--- config.mk ---
export PLATFORM = ihp-sg13g2
export DESIGN_NAME = gl_commit_ctrl
export DESIGN_NICKNAME = d
export VERILOG_FILES = /design/src/rtl/drac_pkg.sv /design/src/rtl/gl_commit_ctrl_slot_sel.sv /design/src/rtl/gl_commit_ctrl.sv
export SDC_FILE = /design/constraint.sdc
export NUM_CORES = 1
export LEC_CHECK = 0
export BUFFER_PORTS_ARGS = -buffer_cell sg13g2_buf_2
export CAP_MARGIN = 20
export CORE_MARGIN = 17
export CORE_UTILIZATION = 44
export DETAILED_ROUTE_END_ITERATION = 8
export PLACE_DENSITY = 0.9
export SYNTH_ARGS = -nofsm -noshare
export SYNTH_HDL_FRONTEND = slang
export SYNTH_SLANG_ARGS = --single-unit
--- constraint.sdc ---
create_clock -name clk_i -period 1.3 [get_ports clk_i]
set_input_delay 0.195 -clock clk_i [delete_from_list [all_inputs] [get_ports clk_i]]
set_output_delay 0.195 -clock clk_i [all_outputs]
set_load 0.005 [all_outputs]
--- src/rtl/drac_pkg.sv ---
// Shared types for the drac write-back stage: GL index and exception
// records, plus the commit-controller state encoding and retire width.
package drac_pkg;

   localparam int unsigned NUM_GL_ENTRIES = 32;
   localparam int unsigned COMMIT_WIDTH   = 2;

   typedef logic [$clog2(NUM_GL_ENTRIES)-1:0] gl_index_t;

   typedef struct packed {
      logic        valid;
      logic [5:0]  cause;
      logic [63:0] origin;
   } exception_t;

   typedef enum logic [1:0] {
      ST_RUN,
      ST_WAIT_STORE,
      ST_WAIT_CSR,
      ST_FLUSH
   } commit_state_t;

endpackage

--- src/rtl/gl_commit_ctrl_slot_sel.sv ---
// commit_slot_sel: picks how many of the two oldest GL entries retire
// together when the head itself is not waiting on a store/CSR/flush.
// The result is a thermometer read mask (00, 01 or 11).
module commit_slot_sel
   import drac_pkg::*;
(
   input  logic [COMMIT_WIDTH-1:0] valid_i,
   input  logic                    slot1_special_i,
   output logic [COMMIT_WIDTH-1:0] mask_o
);

   // Head retires alone unless slot1 is a plain finished entry.
   always_comb begin
      mask_o = '0;
      if (valid_i[0]) begin
         mask_o[0] = 1'b1;
         if (valid_i[1] && !slot1_special_i) begin
            mask_o[1] = 1'b1;
         end
      end
   end

endmodule

--- src/rtl/gl_commit_ctrl.sv ---
// gl_commit_ctrl: graduation-list consumer. Retires 0..2 head entries per
// cycle, serialises head stores and CSRs, and raises the precise-exception
// flush. Optional retired-instruction counter under `COMMIT_PERF_CNT_EN.
module gl_commit_ctrl
   import drac_pkg::*;
#(
   parameter int unsigned NUM_ENTRIES       = 32,
   parameter int unsigned STORE_ACK_TIMEOUT = 255
)(
   input  logic                             clk_i,
   input  logic                             rstn_i,
   input  logic [COMMIT_WIDTH-1:0]          instr_valid_i,
   input  logic [COMMIT_WIDTH-1:0]          instr_is_store_i,
   input  logic [COMMIT_WIDTH-1:0]          instr_is_csr_i,
   input  logic [COMMIT_WIDTH-1:0]          instr_ex_i,
   input  logic [COMMIT_WIDTH-1:0][63:0]    instr_pc_i,
   input  logic [$clog2(NUM_ENTRIES)-1:0]   gl_head_i,
   input  exception_t                       exception_i,
   input  logic [$clog2(NUM_ENTRIES)-1:0]   exception_index_i,
   input  logic                             store_ack_i,
   input  logic                             csr_done_i,
   output logic [COMMIT_WIDTH-1:0]          read_head_o,
   output logic [COMMIT_WIDTH-1:0]          commit_valid_o,
   output logic                             store_req_o,
   output logic                             csr_req_o,
   output logic                             flush_commit_o,
   output logic                             xcpt_valid_o,
   output exception_t                       xcpt_cause_o,
   output logic [63:0]                      xcpt_pc_o,
   output logic                             store_timeout_o,
   output logic [63:0]                      minstret_o
);

   localparam int unsigned TO_W = (STORE_ACK_TIMEOUT > 1) ? $clog2(STORE_ACK_TIMEOUT + 1) : 1;
   localparam logic [TO_W-1:0] TO_MAX  = TO_W'(STORE_ACK_TIMEOUT);
   localparam logic [TO_W-1:0] TO_LAST = TO_W'(STORE_ACK_TIMEOUT - 1);

   commit_state_t               state_q, state_d;
   logic [COMMIT_WIDTH-1:0]     read_head_d;
   logic                        store_req_d;
   logic                        csr_req_d;
   logic [COMMIT_WIDTH-1:0]     sel_mask;
   logic                        slot1_special;
   logic                        head_xcpt;
   logic                        flush_q;
   logic                        xcpt_valid_q;
   exception_t                  xcpt_cause_q;
   logic [63:0]                 xcpt_pc_q;
   logic [TO_W-1:0]             to_cnt_q;
   logic                        timeout_q;
   logic                        unused_pc1;

   assign unused_pc1    = ^instr_pc_i[1];
   assign slot1_special = instr_is_store_i[1] | instr_is_csr_i[1] | instr_ex_i[1];
   assign head_xcpt     = instr_ex_i[0] & exception_i.valid & (exception_index_i == gl_head_i);

   commit_slot_sel u_slot_sel (
      .valid_i         (instr_valid_i),
      .slot1_special_i (slot1_special),
      .mask_o          (sel_mask)
   );

   // Next state and the combinational handshake / read strobes.
   always_comb begin
      state_d     = state_q;
      read_head_d = '0;
      store_req_d = 1'b0;
      csr_req_d   = 1'b0;
      unique case (state_q)
         ST_RUN: begin
            if (instr_valid_i[0]) begin
               if (head_xcpt) begin
                  state_d = ST_FLUSH;
               end else if (instr_is_store_i[0]) begin
                  store_req_d = 1'b1;
                  state_d     = ST_WAIT_STORE;
               end else if (instr_is_csr_i[0]) begin
                  csr_req_d = 1'b1;
                  state_d   = ST_WAIT_CSR;
               end else begin
                  read_head_d = sel_mask;
               end
            end
         end
         ST_WAIT_STORE: begin
            store_req_d = 1'b1;
            if (store_ack_i) begin
               read_head_d = 2'b01;
               state_d     = ST_RUN;
            end
         end
         ST_WAIT_CSR: begin
            csr_req_d = 1'b1;
            if (csr_done_i) begin
               read_head_d = 2'b01;
               state_d     = ST_RUN;
            end
         end
         ST_FLUSH: state_d = ST_RUN;
         default:  state_d = ST_RUN;
      endcase
   end

   // Combinational outputs are masked by reset so an abandoned wait drops its request at once.
   assign read_head_o    = read_head_d & {COMMIT_WIDTH{rstn_i}};
   assign commit_valid_o = read_head_o;
   assign store_req_o    = store_req_d & rstn_i;
   assign csr_req_o      = csr_req_d & rstn_i;

   // FSM state, exception report, flush pulse and store-ack watchdog.
   always_ff @(posedge clk_i or negedge rstn_i) begin
      if (!rstn_i) begin
         state_q      <= ST_RUN;
         flush_q      <= 1'b0;
         xcpt_valid_q <= 1'b0;
         xcpt_cause_q <= '0;
         xcpt_pc_q    <= '0;
         to_cnt_q     <= '0;
         timeout_q    <= 1'b0;
      end else begin
         state_q <= state_d;
         if (state_q == ST_RUN && state_d == ST_FLUSH) begin
            flush_q      <= 1'b1;
            xcpt_valid_q <= 1'b1;
            xcpt_cause_q <= exception_i;
            xcpt_pc_q    <= instr_pc_i[0];
         end else if (state_q == ST_FLUSH) begin
            flush_q      <= 1'b0;
            xcpt_valid_q <= 1'b0;
         end
         if (state_q == ST_WAIT_STORE && !store_ack_i) begin
            if (to_cnt_q != TO_MAX) begin
               to_cnt_q <= to_cnt_q + TO_W'(1);
            end
            if (to_cnt_q >= TO_LAST) begin
               timeout_q <= 1'b1;
            end
         end else begin
            to_cnt_q <= '0;
         end
      end
   end

   assign flush_commit_o  = flush_q;
   assign xcpt_valid_o    = xcpt_valid_q;
   assign xcpt_cause_o    = xcpt_cause_q;
   assign xcpt_pc_o       = xcpt_pc_q;
   assign store_timeout_o = timeout_q;

`ifdef COMMIT_PERF_CNT_EN
   logic [63:0] minstret_q;
   logic [63:0] retire_cnt;

   // Population count of this cycle's retire pulses.
   always_comb begin
      retire_cnt = '0;
      for (int unsigned k = 0; k < COMMIT_WIDTH; k++) begin
         retire_cnt = retire_cnt + 64'(commit_valid_o[k]);
      end
   end

   // Retired-instruction counter, wraps modulo 2^64.
   always_ff @(posedge clk_i or negedge rstn_i) begin
      if (!rstn_i) begin
         minstret_q <= '0;
      end else begin
         minstret_q <= minstret_q + retire_cnt;
      end
   end

   assign minstret_o = minstret_q;
`else
   assign minstret_o = '0;
`endif

endmodule

==> flow_summary.yaml, run 1 <==
outcome:
  run_status: "finished, violations left"
  violations: "fanout limit"
logic_synthesis:
  synth_area_sq_um: 11240
  synth_top_area_share_pct: 64.05
  ys_ff_latch: 147
  syn_inst: 441
  avgSynthCellArea_sq_um: 25.50
  synth_cell_types: 27
  synth_top_area_cell: "dfrbpq_1"
  yosysSeqAreaShare_pct: 64.05
  yosysWarnings: 1
  synth_area_leaders: "dfrbpq_1 (64%), mux2_1 (22%), buf_1 (4.3%), buf_8 (2.9%), nand2_1 (0.65%)"
sta:
  holdWs_ns: 0.02238
  report.final.slew_viol_count: 0
  rsz0062_at_grt: "yes"
  finClkSkew_ns: 0.01372
  finalCritPeriodShare_pct: 98.45
  worst_pin_slew_ns: 0.2294
  max-slew-margin-rel_pct: 90.85
  max_freq_mhz: 781.4
  fanout_violations: 1
  setup_viol: 0
  hold_violations: 0
  period_needed_ns: 1.280
setup_path:
  crit_fanout: 7
  arrival_ns: 1.52
  worstSetupPathType: "flop to flop"
  cp-end-kind: "flop"
  required_ns: 1.54
  crit_chain: "nor2b_2, nand2b_1, buf_1, buf_1, or3_1, buf_8, buf_8, buf_8, mux2_1"
  worst_path_most_repeated_cell: "buf_8"
  slowest_stage: "dfrbpq_2"
  start_kind: "flop"
  cpPeakStageDelay_ns: 0.19
power_and_ir_drop:
  p_leak_nw: 667.6
  ir_drop_mv: 4.971
  powerDensity_nw_per_um2: 786.7
  power_mw: 13.45
grt:
  grt_antenna_before_repair: 0
  grt_start_max_net_pins: 17
  grt_pass1_vias: 5118
  grt_pass1_wl_microns: 41380
  gr-total-overflow: 0
  grtUsageTotal_pct: 10.07
routing:
  wl_metal2_microns: 17830
  viasPerCell: 5.520
  dr_wl_metal4_microns: 1342
  vias: 5062
  wl_per_cell_microns: 35.58
  drt_pre_antenna_iters: 4
  final_antenna_net_count: 0
  drtIter0Drc: 358
  wirelength_microns: 32620
  routed.top_layer: "Metal4"
  wl_metal3_microns: 13450
  drc: 0
floorplanning:
  taps: 0
  start_util_pct: 45.53
  fp.dieH_microns: 193.9
  die_area_sq_um: 37580
  die_x_microns: 193.9
  core_area_sq_um: 24700
  num_rows: 41
  top_level_ports: 429
placement:
  place.gp.congestion: 0.6036
  dp_cells: 781
  portBuffers: 300
  dpl-instance-area_sq_um: 14260
  dp_hpwl_microns: 21910
run:
  maxCapViolCount: 0
clock_tree:
  htree_levels: 5
  insertion_delay_ns: 0.38
  numClockSinks: 147
  cts_tree: "done"
  clock_path_buffers: 3
  clk_pin_slew_worst_paths_ns: 0.03
  cts_buffers: 49
  cts_root_buf: "buf_8"
hold_path:
  hold_class: "input port to flop"
layout:
  fin_util_pct: 69.20
  diodes: 0
  syn2layout_area_growth_pct: 52.01
  final_area_sq_um: 17090
  fin_cells: 917
  nets: 1127
  drive_gt1_share_pct: 42.97
area by class of cell:
type / instances / area, sq um
Sequential cell: 147 / 7205
Multi-Input combinational cell: 205 / 3153
Fill cell: 955 / 7606
Inverter: 5 / 27.22
Clock inverter: 13 / 70.76
Clock buffer: 49 / 1504
Tie cell: 64 / 464.5
Timing Repair Buffer: 434 / 4667
timing repair:
item	CTS	global route
pin swaps	3	5
hold buffers	27	43
setup buffers	5	0
resized for setup	4	12
hold endpoints to repair	27	43
setup endpoints to repair	4	15
logic make-up (layout without fill, tap and decap cells):
group	after synthesis	count (layout)	share of synthesized area, %
and+or+nand+nor	50	50	4.034
xor gates and xnor gates	5	5	0.6455
AOI/OAI and AO/OA	14	14	1.226
other	1	64	0.06455
DFF	147	147	64.05
muxes	136	136	21.95
buffers and inverters	88	501	8.036
cell usage in the layout, fill, tap and decap left out, types with 3 or more instances in the layout:
master	n
a21oi_1	5
xnor2_1	5
inv_1	18
buf_8	48
nor2_1	9
o21ai_1	5
buf_4	9
nand4_1	3
dlygate4sd3_1	70
nor2b_2	3
nand3_1	4
dfrbpq_1	145
mux2_1	136
buf_16	16
and2_1	3
nand2b_1	3
buf_1	25
nand2_1	10
tielo	64
buf_2	315
nor3_1	4
final timing paths:
| path | startpoint | to | slack [ns] | depth (start not counted) |
|---|---|---|---|---|
| setup / recovery | state_q[0] | xcpt_pc_o[17] | 0.02 | 9 |
| hold / removal | exception_i[10] | xcpt_cause_o[10] | 0.02 | 2 |
| setup reg to reg | state_q[0] | xcpt_pc_o[17] | 0.02 | 9 |
| hold reg to reg | xcpt_cause_o[70] | xcpt_cause_o[70] | 0.28 | 1 |
| max in group asynchronous | rstn_i | xcpt_pc_o[34] | 0.55 | 4 |
| min in group asynchronous | rstn_i | xcpt_pc_o[58] | 0.19 | 2 |
registers in the layout, summed over array words and instances, names as in the netlist:
| register | flops |
|---|---|
| xcpt_valid_o | 1 |
| store_timeout_o | 1 |
| to_cnt_q | 8 |
| state_q | 2 |
| xcpt_pc_o | 64 |
| xcpt_cause_o | 71 |
critical path: cells and delay by family, from the launching register on:
family	cells	cell delay, ns
flops	1	0.19
mux	1	0.18
buf+inv	5	0.46
simple gates	3	0.33
layer usage:
metal | vias to the layer above | track usage [%]
Metal1 | 2460 | -
Metal2 | 2432 | 25.74
Metal3 | 170 | 15.15
Metal4 | 0 | 0.6047
Metal5 | - | 0
where the power goes:
part | internal (mW) | switching, mW | total (mW)
sequential | 6.75 | 0.183 | 6.93
combinational | 0.695 | 0.470 | 1.16
clock | 3.68 | 1.68 | 5.35
cell usage after synthesis, drive strengths merged:
master	count
dfrbpq	147
mux2	136
buf	83
nand2	10
nor2	9
a21oi	5
inv	5
nor2b	5
o21ai	5
xnor2	5
nand3	4
nor3	4
and2	3
nand2b	3
nand4	3
a21o	2
a22oi	2
and4	2
nor4	2
or3	2
and3	1
nand3b	1
or2	1
tielo	1
stage by stage:
step,setup WS (ns),setup TNS (ns)
2_1_floorplan,0.2222,0
3_3_place_gp,0.02100,0
3_5_place_dp,0.004990,0
4_1_cts,0.002760,0
5_1_grt,-0.02807,-0.1303
6_report,0.02020,0
Power figures use the tool's default switching activity.
==> run 2, diff against run 1 <==
--- a/config.mk
+++ b/config.mk
@@ -9,6 +9,7 @@
 export CAP_MARGIN = 20
 export CORE_MARGIN = 17
 export CORE_UTILIZATION = 44
+export CTS_BUF_LIST = sg13g2_buf_16
 export DETAILED_ROUTE_END_ITERATION = 8
 export PLACE_DENSITY = 0.9
 export SYNTH_ARGS = -nofsm -noshare
==> run 2 against run 1 <==
  * The run still ends with fanout limit unresolved
  * Worst setup slack better by 0.021 ns
  * Die area stayed put
  * Non-clock buffer count is 70 lower
  * Maximum frequency is 1.7% higher
  * Hold slack better by 0.080 ns
  * Via count is 9.7% lower
  * Combinational power is 15% lower
  * Wire length is 13% lower
  * Sequential power hardly changed
  * Power is 14% higher
  * Largest power group is now clock
==> flow_summary.yaml, run 2 (synthesis gave the netlist of run 1 again) <==
layout:
  multi_input_area_sq_um: 3152
  largest_register_ffs: 71
  fillers: 1004
  regArea_sq_um: 7205
  layout_commonest_cell: "buf_2"
  syn2layout_area_growth_pct: 47.67
  nets: 1057
  fin_util_pct: 67.23
  diodes: 0
  drive_gt1_share_pct: 45.93
  final_cell_mix: "buf_2 (311), dfrbpq_1 (145), mux2_1 (136)"
  fin_cells: 847
hold_path:
  whs_path_depth: 2
  hold_start: "instr_pc_i[4]"
  hold_class: "input port to flop"
  holdPathEnd: "xcpt_pc_o[4]"
routing:
  routed.top_layer: "Metal4"
  drtIter0Drc: 205
  wirelength_microns: 28290
  wl_metal3_microns: 12580
  wl_metal2_microns: 15370
  drt_pre_antenna_iters: 4
  wl_per_cell_microns: 33.40
  viasPerCell: 5.397
  dr_wl_metal4_microns: 348
  drc: 0
  final_antenna_net_count: 0
  vias: 4571
power_and_ir_drop:
  powerDensity_nw_per_um2: 921.0
  internal_power_mw: 12.82
  combPwrFrac_pct: 6.5
  p_sw_mw: 2.476
  clkPwrFrac_pct: 48.3
  power_mw: 15.29
  seq_power_share_pct: 45.2
  ir_drop_mv: 7.727
  p_leak_nw: 688.1
  switching_share_pct: 16.19
placement:
  portBuffers: 300
  dp_hpwl_microns: 21910
  dp_cells: 781
  place.gp.congestion: 0.6036
clock_tree:
  htree_levels: 5
  insertion_delay_ns: 0.28
  ctsHoldBuffers: 0
  clk_pin_slew_worst_paths_ns: 0.02
  cts_tree: "done"
  cts_buffers: 49
  numClockSinks: 147
  clock_path_buffers: 3
  cts_root_buf: "buf_16"
grt:
  grt_pass1_vias: 4962
  grt_pass1_wl_microns: 39830
  gr-total-overflow: 0
  grtUsageTotal_pct: 9.682
  grt_start_max_net_pins: 17
  grt_antenna_before_repair: 0
sta:
  max-slew-margin-rel_pct: 90.73
  rsz0062_at_grt: "yes"
  setup_viol: 0
  worst_pin_slew_ns: 0.2324
  finClkSkew_ns: 0.004815
  fanout_violations: 1
  hold_violations: 0
  report.final.slew_viol_count: 0
  period_needed_ns: 1.259
  finalCritPeriodShare_pct: 96.85
  max_freq_mhz: 794.3
run:
  maxCapViolCount: 0
floorplanning:
  die_area_sq_um: 37580
  top_level_ports: 429
  taps: 0
  start_util_pct: 45.53
  num_rows: 41
  die_x_microns: 193.9
  fp.dieH_microns: 193.9
  core_area_sq_um: 24700
setup_path:
  cpPeakStageDelay_ns: 0.20
  required_ns: 1.11
  crit_fanout: 6
  crit_buf_inv: 1
  slowest_stage: "dfrbpq_2"
  arrival_ns: 1.06
  crit_chain: "nor2b_2, nand2b_2, nor4_2, and3_1, buf_2"
  rr_startpoint: "state_q[0]"
  r2r_end: "xcpt_cause_o[52]"
  cp-end-kind: "output pin"
  start_kind: "flop"
  worstSetupPathType: "flop to output pin"
  cpLargestDelayFamily: "simple AND/OR/NAND/NOR gates"
  r2r_slack_ns: 0.07
  reg2regPathDepth: 9
outcome:
  violations: "fanout limit"
  run_status: "finished, violations left"
-- run 2: cell count changes in the layout (fill, tap and decap cells not counted), sizes merged --
cell         previous run  this run
dlygate4sd3            70         0
-- run 2: layer usage --
metal | up-vias | global-route usage, %
Metal1 | 2320 | -
Metal2 | 2171 | 24.40
Metal3 | 80 | 15.29
Metal4 | 0 | 0
Metal5 | - | 0
-- run 2: how the worst max path moves through the flow --
stage	from	to	cells past startpoint
floorplan	exception_index_i[3]	xcpt_pc_o[35]	7
global placement	exception_index_i[3]	xcpt_cause_o[50]	8
detailed placement	exception_index_i[3]	xcpt_cause_o[17]	8
CTS	state_q[0]	commit_valid_o[1]	6
global route	state_q[0]	commit_valid_o[1]	5
finish	state_q[0]	commit_valid_o[1]	5
-- run 2: cell type report --
cell class	instances	share of cell area, %
tie	64	2.798
clock buffer	49	13.39
multi-input combinational	205	18.98
timing repair buffer	364	20.85
clock inverter	13	0.4262
inverter	5	0.1639
sequential	147	43.39
-- run 2: stage by stage --
| stage | hold slack (ns) | setup WS [ns] | TNS, ns | instance area [sq um] |
|---|---|---|---|---|
| floorplan | 0.2709 | 0.2222 | 0 | 11700 |
| global route | 0.07199 | -0.03792 | -0.1134 | 16600 |
| CTS | 0.05995 | 0.003633 | 0 | 16580 |
| finish | 0.1020 | 0.04101 | 0 | 16600 |
| detailed placement | 0.2792 | 0.004990 | 0 | 14260 |
| global placement | 0.2722 | 0.02100 | 0 | 14260 |
-- run 2: power groups by stage --
stage	logic, mW	registers [mW]	clock network (mW)
finish	0.989	6.92	7.38
global route	1.07	6.95	7.67
CTS	0.980	6.92	7.44
detailed placement	0.959	6.95	0
global placement	0.938	6.93	0
floorplan	0.323	6.93	0
-- run 2: timing repair --
action	in CTS	in global routing
hold endpoints to repair	0	0
setup buffers	2	3
gates resized for setup	1	4
cloned	0	0
setup endpoints to repair	4	8
pin swaps	2	2
==> run 3, diff against run 2 <==
--- a/config.mk
+++ b/config.mk
@@ -8,10 +8,11 @@
 export BUFFER_PORTS_ARGS = -buffer_cell sg13g2_buf_2
 export CAP_MARGIN = 20
 export CORE_MARGIN = 17
-export CORE_UTILIZATION = 44
+export CORE_UTILIZATION = 45
 export CTS_BUF_LIST = sg13g2_buf_16
 export DETAILED_ROUTE_END_ITERATION = 8
-export PLACE_DENSITY = 0.9
+export PLACE_DENSITY = 0.92
 export SYNTH_ARGS = -nofsm -noshare
 export SYNTH_HDL_FRONTEND = slang
+export SYNTH_HIERARCHICAL = 1
 export SYNTH_SLANG_ARGS = --single-unit
==> constraint.sdc (replaced) <==
create_clock -name clk_i -period 1.3 [get_ports clk_i]
set_input_delay 0.195 -clock clk_i [delete_from_list [all_inputs] [get_ports clk_i]]
set_output_delay 0.195 -clock clk_i [all_outputs]
set_load 0.05 [all_outputs]
==> run 3 against run 2 <==
  * The run ends with fanout limit, setup timing unresolved
  * Non-clock buffer count increased by 10
  * Core utilization up 1.7 points
  * First-iteration DRC count up 39%
  * Combinational power rose by 89%
  * Design area is 1.3% higher
  * Synthesized cell count up 1.6%
  * Worst setup slack got worse by 0.15 ns
  * Sequential power fell by 0.6%
  * Largest power group unchanged
  * Highest routed layer unchanged
==> flow_summary.yaml, run 3 <==
power_and_ir_drop:
  p_sw_mw: 3.291
  combPwrFrac_pct: 11.6
  clkPwrFrac_pct: 45.7
  seq_power_share_pct: 42.7
  internal_power_mw: 12.81
  power_mw: 16.11
  ir_drop_mv: 9.339
  powerDensity_nw_per_um2: 957.4
  p_leak_nw: 658.5
  switching_share_pct: 20.43
placement:
  place.gp.congestion: 0.6406
  dpl-instance-area_sq_um: 14320
  dp_hpwl_microns: 22050
  portBuffers: 300
  dp_cells: 788
  dpl_worst_slack_ns: -0.2167
grt:
  gr-total-overflow: 0
  grt_start_max_net_pins: 17
  grtUsageTotal_pct: 9.680
  grt_pass1_wl_microns: 39370
  grt_antenna_before_repair: 0
  grt_pass1_vias: 4957
sta:
  finClkSkew_ns: 0.02002
  finalCritPeriodShare_pct: 108.5
  hold_violations: 0
  holdWs_ns: 0.08703
  period_needed_ns: 1.411
  fanout_violations: 1
  fin_ws_ns: -0.1107
  max_freq_mhz: 708.9
  max-slew-margin-rel_pct: 85.71
  worst_pin_slew_ns: 0.3582
  report.final.slew_viol_count: 0
  setup_viol: 5
  rsz0062_at_grt: "yes"
  finalSetupTns_ns: -0.4443
hold_path:
  hold_class: "input port to flop"
floorplanning:
  start_util_pct: 46.13
  top_level_ports: 429
  num_rows: 41
  fp.dieH_microns: 192.1
  taps: 0
  core_area_sq_um: 24400
  die_x_microns: 192.1
  die_area_sq_um: 36920
logic_synthesis:
  synth_top_area_cell: "dfrbpq_1"
  dominantRegCellSynth: "dfrbpq_1"
  synth_area_leaders: "dfrbpq_1 (64%), mux2_1 (22%), buf_1 (4.4%), buf_8 (2.9%), nor3_1 (0.73%)"
  yosysSeqAreaShare_pct: 63.99
  avgSynthCellArea_sq_um: 25.12
  synth_cell_types: 29
  yosysWarnings: 4
  synth_most_common_cell: "dfrbpq_1"
  synth_area_sq_um: 11250
  syn_inst: 448
  ys_top_cells_by_count: "dfrbpq_1 (147), mux2_1 (134), buf_1 (69)"
  ys_ff_latch: 147
  synth_top_area_share_pct: 63.99
routing:
  drt_pre_antenna_iters: 4
  wirelength_microns: 27900
  viasPerCell: 5.211
  drtIter0Drc: 285
  vias: 4492
  final_antenna_net_count: 0
  wl_per_cell_microns: 32.36
  drc: 0
outcome:
  run_status: "finished, violations left"
  violations: "fanout limit, setup timing"
layout:
  layout_commonest_cell: "buf_2"
  diodes: 0
  largest_register_ffs: 71
  drive_gt1_share_pct: 45.48
  final_cell_mix: "buf_2 (308), dfrbpq_1 (145), mux2_1 (134)"
  nets: 1072
  final_area_sq_um: 16820
  fin_util_pct: 68.95
  fin_cells: 862
  syn2layout_area_growth_pct: 49.48
clock_tree:
  insertion_delay_ns: 0.30
  ctsHoldBuffers: 0
  clock_path_buffers: 3
  cts_buffers: 49
  htree_levels: 5
  numClockSinks: 147
  cts_tree: "done"
  clk_pin_slew_worst_paths_ns: 0.02
  cts_root_buf: "buf_16"
setup_path:
  worstSetupPathType: "flop to output pin"
  required_ns: 1.11
  cp-end-kind: "output pin"
  arrival_ns: 1.22
  start_kind: "flop"
  crit_fanout: 4
run:
  maxCapViolCount: 0
[run 3: cell types whose count changed after synthesis, sizes merged, moves of 2 or more]
| cell | change |
|---|---|
| nor3 | +5 |
| buf | +2 |
| and2 | -2 |
| nor2b | -2 |
| mux2 | -2 |
| nand2b | +2 |
| inv | +3 |
[run 3: power groups by stage]
stage	clock (mW)	combinational [mW]	sequential [mW]
6_report	7.36	1.87	6.88
5_1_grt	7.63	1.95	6.90
4_1_cts	7.40	1.85	6.88
3_5_place_dp	0	1.82	6.91
3_3_place_gp	0	1.79	6.89
2_1_floorplan	0	0.513	7.57
[run 3: critical path: stages, from the launching register on]
cell and delay, ns:
dfrbpq_2 0.19, buf_8 0.07, buf_1 0.07, buf_1 0.09, nor2b_1 0.11, a22oi_1 0.08, nand2b_1 0.09, o21ai_1 0.07
buf_4 0.17
[run 3: final cells by class]
class / instances / area (sq um)
sequential: 147 / 7205
tie: 64 / 464.5
timing repair buffer: 374 / 3652
inverter: 8 / 47.17
fill: 967 / 7577
clock inverter: 13 / 70.76
clock buffer: 49 / 2223
multi-input combinational: 207 / 3161
[run 3: cell families after synthesis]
group | Yosys count | synth area share [%]
DFF | 147 | 63.99
AOI/OAI and AO/OA | 15 | 1.289
and+or+nand+nor | 53 | 4.417
muxes | 134 | 21.60
buffers and inverters | 93 | 7.996
xor gates and xnor gates | 5 | 0.6449
other | 1 | 0.06449
[run 3: what timing repair did]
| item | 4_1_cts | 5_1_grt |
|---|---|---|
| setup buffers | 7 | 5 |
| resized for setup | 12 | 12 |
| setup endpoints to repair | 13 | 53 |
| pin swaps | 8 | 7 |
[run 3: path summary, 6_finish.rpt]
kind                                 startpoint                to  slack [ns]  cells past startpoint
worst max register to register       state_q[1]  xcpt_cause_o[23]        0.06                      9
max in group asynchronous                rstn_i     xcpt_pc_o[41]        0.55                      5
min in group asynchronous                rstn_i        state_q[0]        0.27                      2
worst max-delay path                 state_q[0]    read_head_o[0]       -0.11                      8
worst min register to register  store_timeout_o   store_timeout_o        0.28                      2
worst min-delay path             instr_pc_i[48]     xcpt_pc_o[48]        0.09                      2
[run 3: per-layer routing]
layer / wire (microns) / global-route usage [%] / vias up / part of all wire (%)
Metal5: 0 / 0 / - / 0
Metal2: 14960 / 24.11 / 2079 / 54
Metal1: - / - / 2360 / -
Metal4: 331 / 0 / 0 / 1.2
Metal3: 12600 / 15.51 / 53 / 45
